`config.mk`:
```
export PLATFORM = ihp-sg13g2
export DESIGN_NAME = vc_egress_arbiter
export DESIGN_NICKNAME = d
export VERILOG_FILES = /design/src/rtl/pcie_tl_pkg.sv /design/src/rtl/rr_pick4.sv /design/src/rtl/vc_egress_arbiter.sv
export SDC_FILE = /design/constraint.sdc
export NUM_CORES = 1
export LEC_CHECK = 0
export BUFFER_PORTS_ARGS = -buffer_cell sg13g2_buf_2
export CAP_MARGIN = 20
export CORE_MARGIN = 20
export CORE_UTILIZATION = 40
export CTS_BUF_LIST = sg13g2_buf_8 sg13g2_buf_16
export DETAILED_ROUTE_END_ITERATION = 16
export PLACE_DENSITY_LB_ADDON = 0.15
export REMOVE_ABC_BUFFERS = 1
export SETUP_SLACK_MARGIN = 0.1
export SYNTH_ARGS = -nofsm -noshare
export SYNTH_HDL_FRONTEND = slang
export SYNTH_SLANG_ARGS = --single-unit
```
`constraint.sdc`:
```
create_clock -name clk -period 1.3 [get_ports clk]
set_input_delay 0.13 -clock clk [delete_from_list [all_inputs] [get_ports clk]]
set_output_delay 0.13 -clock clk [all_outputs]
set_load 0.01 [all_outputs]
```
`src/rtl/pcie_tl_pkg.sv`:
```
// Shared transaction-layer definitions: word geometry, VC index type and the
// two-state scheduler encoding used by the egress arbiter.
package pcie_tl_pkg;

    localparam int LINE_SIZE = 12;
    localparam int NUM_VC    = 4;

    typedef logic [1:0] vc_idx_t;

    typedef enum logic {
        IDLE  = 1'b0,
        SERVE = 1'b1
    } arb_state_t;

endpackage

```
`src/rtl/rr_pick4.sv`:
```
// Combinational four-way round-robin picker: returns the first requester found
// searching upward from last+1, wrapping, so that 'last' itself ranks lowest.
module rr_pick4
    import pcie_tl_pkg::*;
(
    input  logic [3:0] request,
    input  vc_idx_t    last,
    output vc_idx_t    grant,
    output logic       valid
);

    vc_idx_t cand;

    // Walk from lowest to highest priority so the highest-priority hit is written last.
    always_comb begin
        grant = '0;
        valid = 1'b0;
        cand  = '0;
        for (int k = 4; k >= 1; k--) begin
            cand = last + vc_idx_t'(k);
            if (request[cand]) begin
                grant = cand;
                valid = 1'b1;
            end
        end
    end

endmodule

```
`src/rtl/vc_egress_arbiter.sv`:
```
// Merges the four virtual-channel FIFOs into one egress FIFO: round-robin grants
// with a bounded burst, one-cycle pop-to-push latency, almost_full back-pressure.
module vc_egress_arbiter
    import pcie_tl_pkg::*;
#(
    parameter int LINE_SIZE = pcie_tl_pkg::LINE_SIZE,
    parameter int NUM_VC    = pcie_tl_pkg::NUM_VC,
    parameter int BURST_MAX = 4
) (
    input  logic                        clk,
    input  logic                        reset,
    input  logic [NUM_VC-1:0]           vc_empty,
    input  logic [NUM_VC*LINE_SIZE-1:0] vc_data,
    input  logic                        almost_full_signal,
    output logic [NUM_VC-1:0]           pop_signal,
    output logic                        push_signal,
    output logic [LINE_SIZE-1:0]        data_out,
    output vc_idx_t                     active_vc,
    output logic                        idle
);

    localparam logic [3:0] BURST_LIM = 4'(BURST_MAX);

    arb_state_t           state_reg, state_next;
    vc_idx_t              last_grant_reg, last_grant_next;
    vc_idx_t              active_vc_reg, active_vc_next;
    logic [3:0]           burst_cnt_reg, burst_cnt_next;
    logic                 push_reg;
    logic [LINE_SIZE-1:0] data_out_reg;
    logic                 pop_any;
    vc_idx_t              pick_grant;
    logic                 pick_valid;
    logic [LINE_SIZE-1:0] vc_word [NUM_VC];

    generate
        for (genvar gi = 0; gi < NUM_VC; gi++) begin : g_unpack
            assign vc_word[gi] = vc_data[gi*LINE_SIZE +: LINE_SIZE];
        end
    endgenerate

    rr_pick4 u_pick (
        .request (~vc_empty),
        .last    (last_grant_reg),
        .grant   (pick_grant),
        .valid   (pick_valid)
    );

    always_comb begin
        state_next      = state_reg;
        last_grant_next = last_grant_reg;
        active_vc_next  = active_vc_reg;
        burst_cnt_next  = burst_cnt_reg;
        pop_any         = 1'b0;
        pop_signal      = '0;
        case (state_reg)
            IDLE: begin
                if (pick_valid && !almost_full_signal) begin
                    active_vc_next = pick_grant;
                    burst_cnt_next = '0;
                    state_next     = SERVE;
                end
            end
            SERVE: begin
                pop_any = !vc_empty[active_vc_reg] && !almost_full_signal
                          && (burst_cnt_reg < BURST_LIM);
                if (pop_any) begin
                    burst_cnt_next = burst_cnt_reg + 4'd1;
                end else begin
                    // Drained, stalled or bursted-out: this VC drops to lowest priority.
                    state_next      = IDLE;
                    last_grant_next = active_vc_reg;
                end
            end
            default: state_next = IDLE;
        endcase
        if (reset) begin
            pop_any = 1'b0;
        end
        pop_signal[active_vc_reg] = pop_any;
    end

    always_ff @(posedge clk) begin
        if (reset) begin
            state_reg      <= IDLE;
            last_grant_reg <= 2'd3;
            active_vc_reg  <= '0;
            burst_cnt_reg  <= '0;
            push_reg       <= 1'b0;
            data_out_reg   <= '0;
        end else begin
            state_reg      <= state_next;
            last_grant_reg <= last_grant_next;
            active_vc_reg  <= active_vc_next;
            burst_cnt_reg  <= burst_cnt_next;
            push_reg       <= pop_any;
            if (pop_any) begin
                data_out_reg <= vc_word[active_vc_reg];
            end
        end
    end

    assign push_signal = push_reg;
    assign data_out    = data_out_reg;
    assign active_vc   = active_vc_reg;
    assign idle        = (state_reg == IDLE) && !push_reg;

endmodule

```
==> results.tsv <==
stage	metric	value	unit
final_layout	fill_cells	382	
timing	max_freq	853	MHz
clock_tree	insertion_delay	0.14	ns
final_layout	fin_cells	257	
synth	avgSynthCellArea	18.5	um2
timing	tightest_slew	0.255	ns
power_and_ir_drop	ir_drop	3750	uV
clock_tree	clockBufferDepth	2	
detailed_routing	wl	6.12	mm
die	start_util	41.6	%
global_route	grt_start_max_net_pins	9	
worst_setup_path	critPathSlowestCell	dfrbpq_2	
hold_path	hold_class	reg2reg	
power_and_ir_drop	power	0.00169	W
clock_tree	numCtsBuffers	5	
job	maxCapViolCount	0	
final_layout	syn_to_final_growth	36.2	%
detailed_routing	ant_nets	0	
synth	syn_area	2700	um2
worst_setup_path	cp.arrival	1.04	ns
placement	place_inst	247	
synth	synthDistinctLibCells	28	
die	taps	0	
global_route	gr-total-overflow	0	
worst_setup_path	required	1.17	ns
placement	gp_congestion	0.545	
worst_setup_path	cp_max_fo	7	
timing	max_slew_margin	89.8	%
final_layout	antennaDiodeCount	0	
detailed_routing	via_count	1294	
synth	syn_inst	146	
worst_setup_path	cp-start-kind	flip-flop	
timing	finalClockSkew	0.00122	ns
timing	timing.hold.ws	0.286	ns
clock_tree	clk_root_buffer_cell	buf_8	
timing	rsz0062_at_grt	yes	
timing	period_share	90.1	%
detailed_routing	firstDrtPassIters	4	
clock_tree	clk_pin_slew	0.03	ns
clock_tree	cts_tree	built	
die	rows	21	
clock_tree	hold_buffers	0	
timing	finalHoldViolCount	0	
detailed_routing	wl_per_cell	23.8	um
worst_setup_path	path_cells	mux2_1, a21o_2, nand2b_1, buf_8, nor4_2, buf_2	
detailed_routing	drt_iter0_drc	36	
synth	seq_area_frac_synth	40.0	%
global_route	grt_pass1_vias	1422	
synth	ys_ff_latch	22	
global_route	track_usage	5.87	%
worst_setup_path	worstSetupEndpointType	output pin	
placement	hpwl	5.24	mm
final_layout	largest_reg_flops	12	
clock_tree	htreeDepth	2	
timing	drv_fanout	0	
die	die_width	122	um
final_layout	postLayoutCoreUtil	56.7	%
power_and_ir_drop	p_per_area	460	nW/um2
detailed_routing	drc	0	
synth	synth_warnings	1	
global_route	grt_pass1_wl	9.23	mm
die	die_y	122	um
die	io_pins	75	
status	status	complete, no violations	
final_layout	drive_gt1_share	44.7	%
timing	slew_violations	0	
detailed_routing	via_per_inst	5.04	
timing	tns	0	ns
timing	setup_viol	0	
worst_setup_path	critPathMaxStageDelay	0.20	ns
global_route	antenna_found_initial	0	
placement	portBuffers	74	
die	die_area	14900	um2
clock_tree	clock_sinks	22	
final_layout	fin_nets	312	
power_and_ir_drop	power.leakage	191	nW
worst_setup_path	crit_type	reg2out	
timing	finalCriticalPeriod	1.17	ns
die	core	6480	um2
## what timing repair did
action,CTS,global route
pin swaps,1,0
resized for setup,3,7
setup endpoints to repair,12,13
setup buffers,2,1
## through the flow
stage / worst slack, ns / instance area, um2
3_3_place_gp: 0.0942 / 3480
3_5_place_dp: 0.0897 / 3480
5_1_grt: 0.0606 / 3670
4_1_cts: 0.104 / 3640
2_1_floorplan: -0.319 / 2690
6_report: 0.128 / 3670
## layout by cell type (no fill, tap or decap), drive strengths merged
cell	synthesis	layout
buf	10	98
nand2	33	33
tiehi	1	22
dfrbpq	22	22
a21oi	19	19
mux4	12	12
nor2	9	9
inv	6	8
nor3	7	7
nor4	6	6
nor2b	4	4
nand2b	3	3
o21ai	3	3
nand3	3	3
and3	2	2
mux2	1	1
a21o	1	1
nand3b	1	1
nand4	1	1
a22oi	1	1
and2	1	1
## cell type report
| class | count | area (um2) | share of cell area [%] |
|---|---|---|---|
| clock buffers | 5 | 118 | 3.21 |
| tie cells | 22 | 160 | 4.35 |
| clock inverters | 2 | 10.9 | 0.296 |
| repair buffers | 93 | 840 | 22.9 |
| inverters | 6 | 34.5 | 0.939 |
| multi-input cells | 107 | 1430 | 38.9 |
| flip-flops and latches | 22 | 1080 | 29.4 |
## synthesized netlist by cell type
master,count,share of area (%)
nor2b_1,3,1.0
nand2b_1,3,1.0
nand3b_1,1,0.47
inv_1,6,1.2
nor2b_2,1,0.47
a22oi_1,1,0.40
and2_1,1,0.34
buf_8,2,1.7
nor3_1,7,2.4
a21oi_1,9,3.0
nor4_2,4,3.2
a21o_2,1,0.54
tiehi,1,0.27
o21ai_1,3,1.0
nand3_1,3,1.0
nor2_1,9,2.4
buf_4,2,1.1
buf_16,1,1.7
buf_1,5,1.3
nand4_1,1,0.40
a21oi_2,10,5.4
nand2_2,10,4.0
dfrbpq_1,22,40
and3_1,2,0.94
nand2_1,23,6.2
nor4_1,2,0.81
mux4_1,12,17
mux2_1,1,0.67
## logic make-up (layout without fill, tap and decap cells)
group / after synthesis / count (layout) / synth area share, %
compound gates: 24 / 24 / 10.4
buf+inv: 16 / 106 / 7.07
flops: 22 / 22 / 40.0
mux: 13 / 13 / 17.6
other cells: 1 / 22 / 0.269
simple gates: 70 / 70 / 24.7
## critical path, delay by kind of cell, from the launching register on
| family | cells | cell delay [ns] |
|---|---|---|
| simple gates | 2 | 0.19 |
| compound gates | 1 | 0.13 |
| flops | 1 | 0.20 |
| mux | 1 | 0.16 |
| buf+inv | 2 | 0.22 |
## final timing paths
| path | start | slack (ns) | cells past startpoint | to |
|---|---|---|---|---|
| worst max-delay path | active_vc[1]$_SDFFE_PP0P_ | 0.13 | 6 | pop_signal[1] |
| worst min-delay path | burst_cnt_reg[3]$_SDFFE_PP0P_ | 0.29 | 2 | burst_cnt_reg[3]$_SDFFE_PP0P_ |
| worst max register to register | active_vc[1]$_SDFFE_PP0P_ | 0.19 | 8 | data_out[9]$_SDFFE_PP0P_ |
| worst min register to register | burst_cnt_reg[3]$_SDFFE_PP0P_ | 0.29 | 2 | burst_cnt_reg[3]$_SDFFE_PP0P_ |
## report_power, final
group | switching [W] | internal (W) | total (W)
Sequential | 0.0000146 | 0.000944 | 0.000958
Combinational | 0.000120 | 0.000152 | 0.000272
Clock | 0.000170 | 0.000288 | 0.000458
## metal layers
| metal | global-route usage [%] | share of wire (%) | wire (um) | vias to the layer above |
|---|---|---|---|---|
| Metal1 | - | - | - | 747 |
| Metal5 | 0 | 0 | 0 | - |
| Metal4 | 0 | 0.95 | 58 | 0 |
| Metal2 | 14.4 | 53 | 3210 | 528 |
| Metal3 | 9.65 | 47 | 2850 | 19 |
Note: power is estimated with default switching activity, not from simulation.
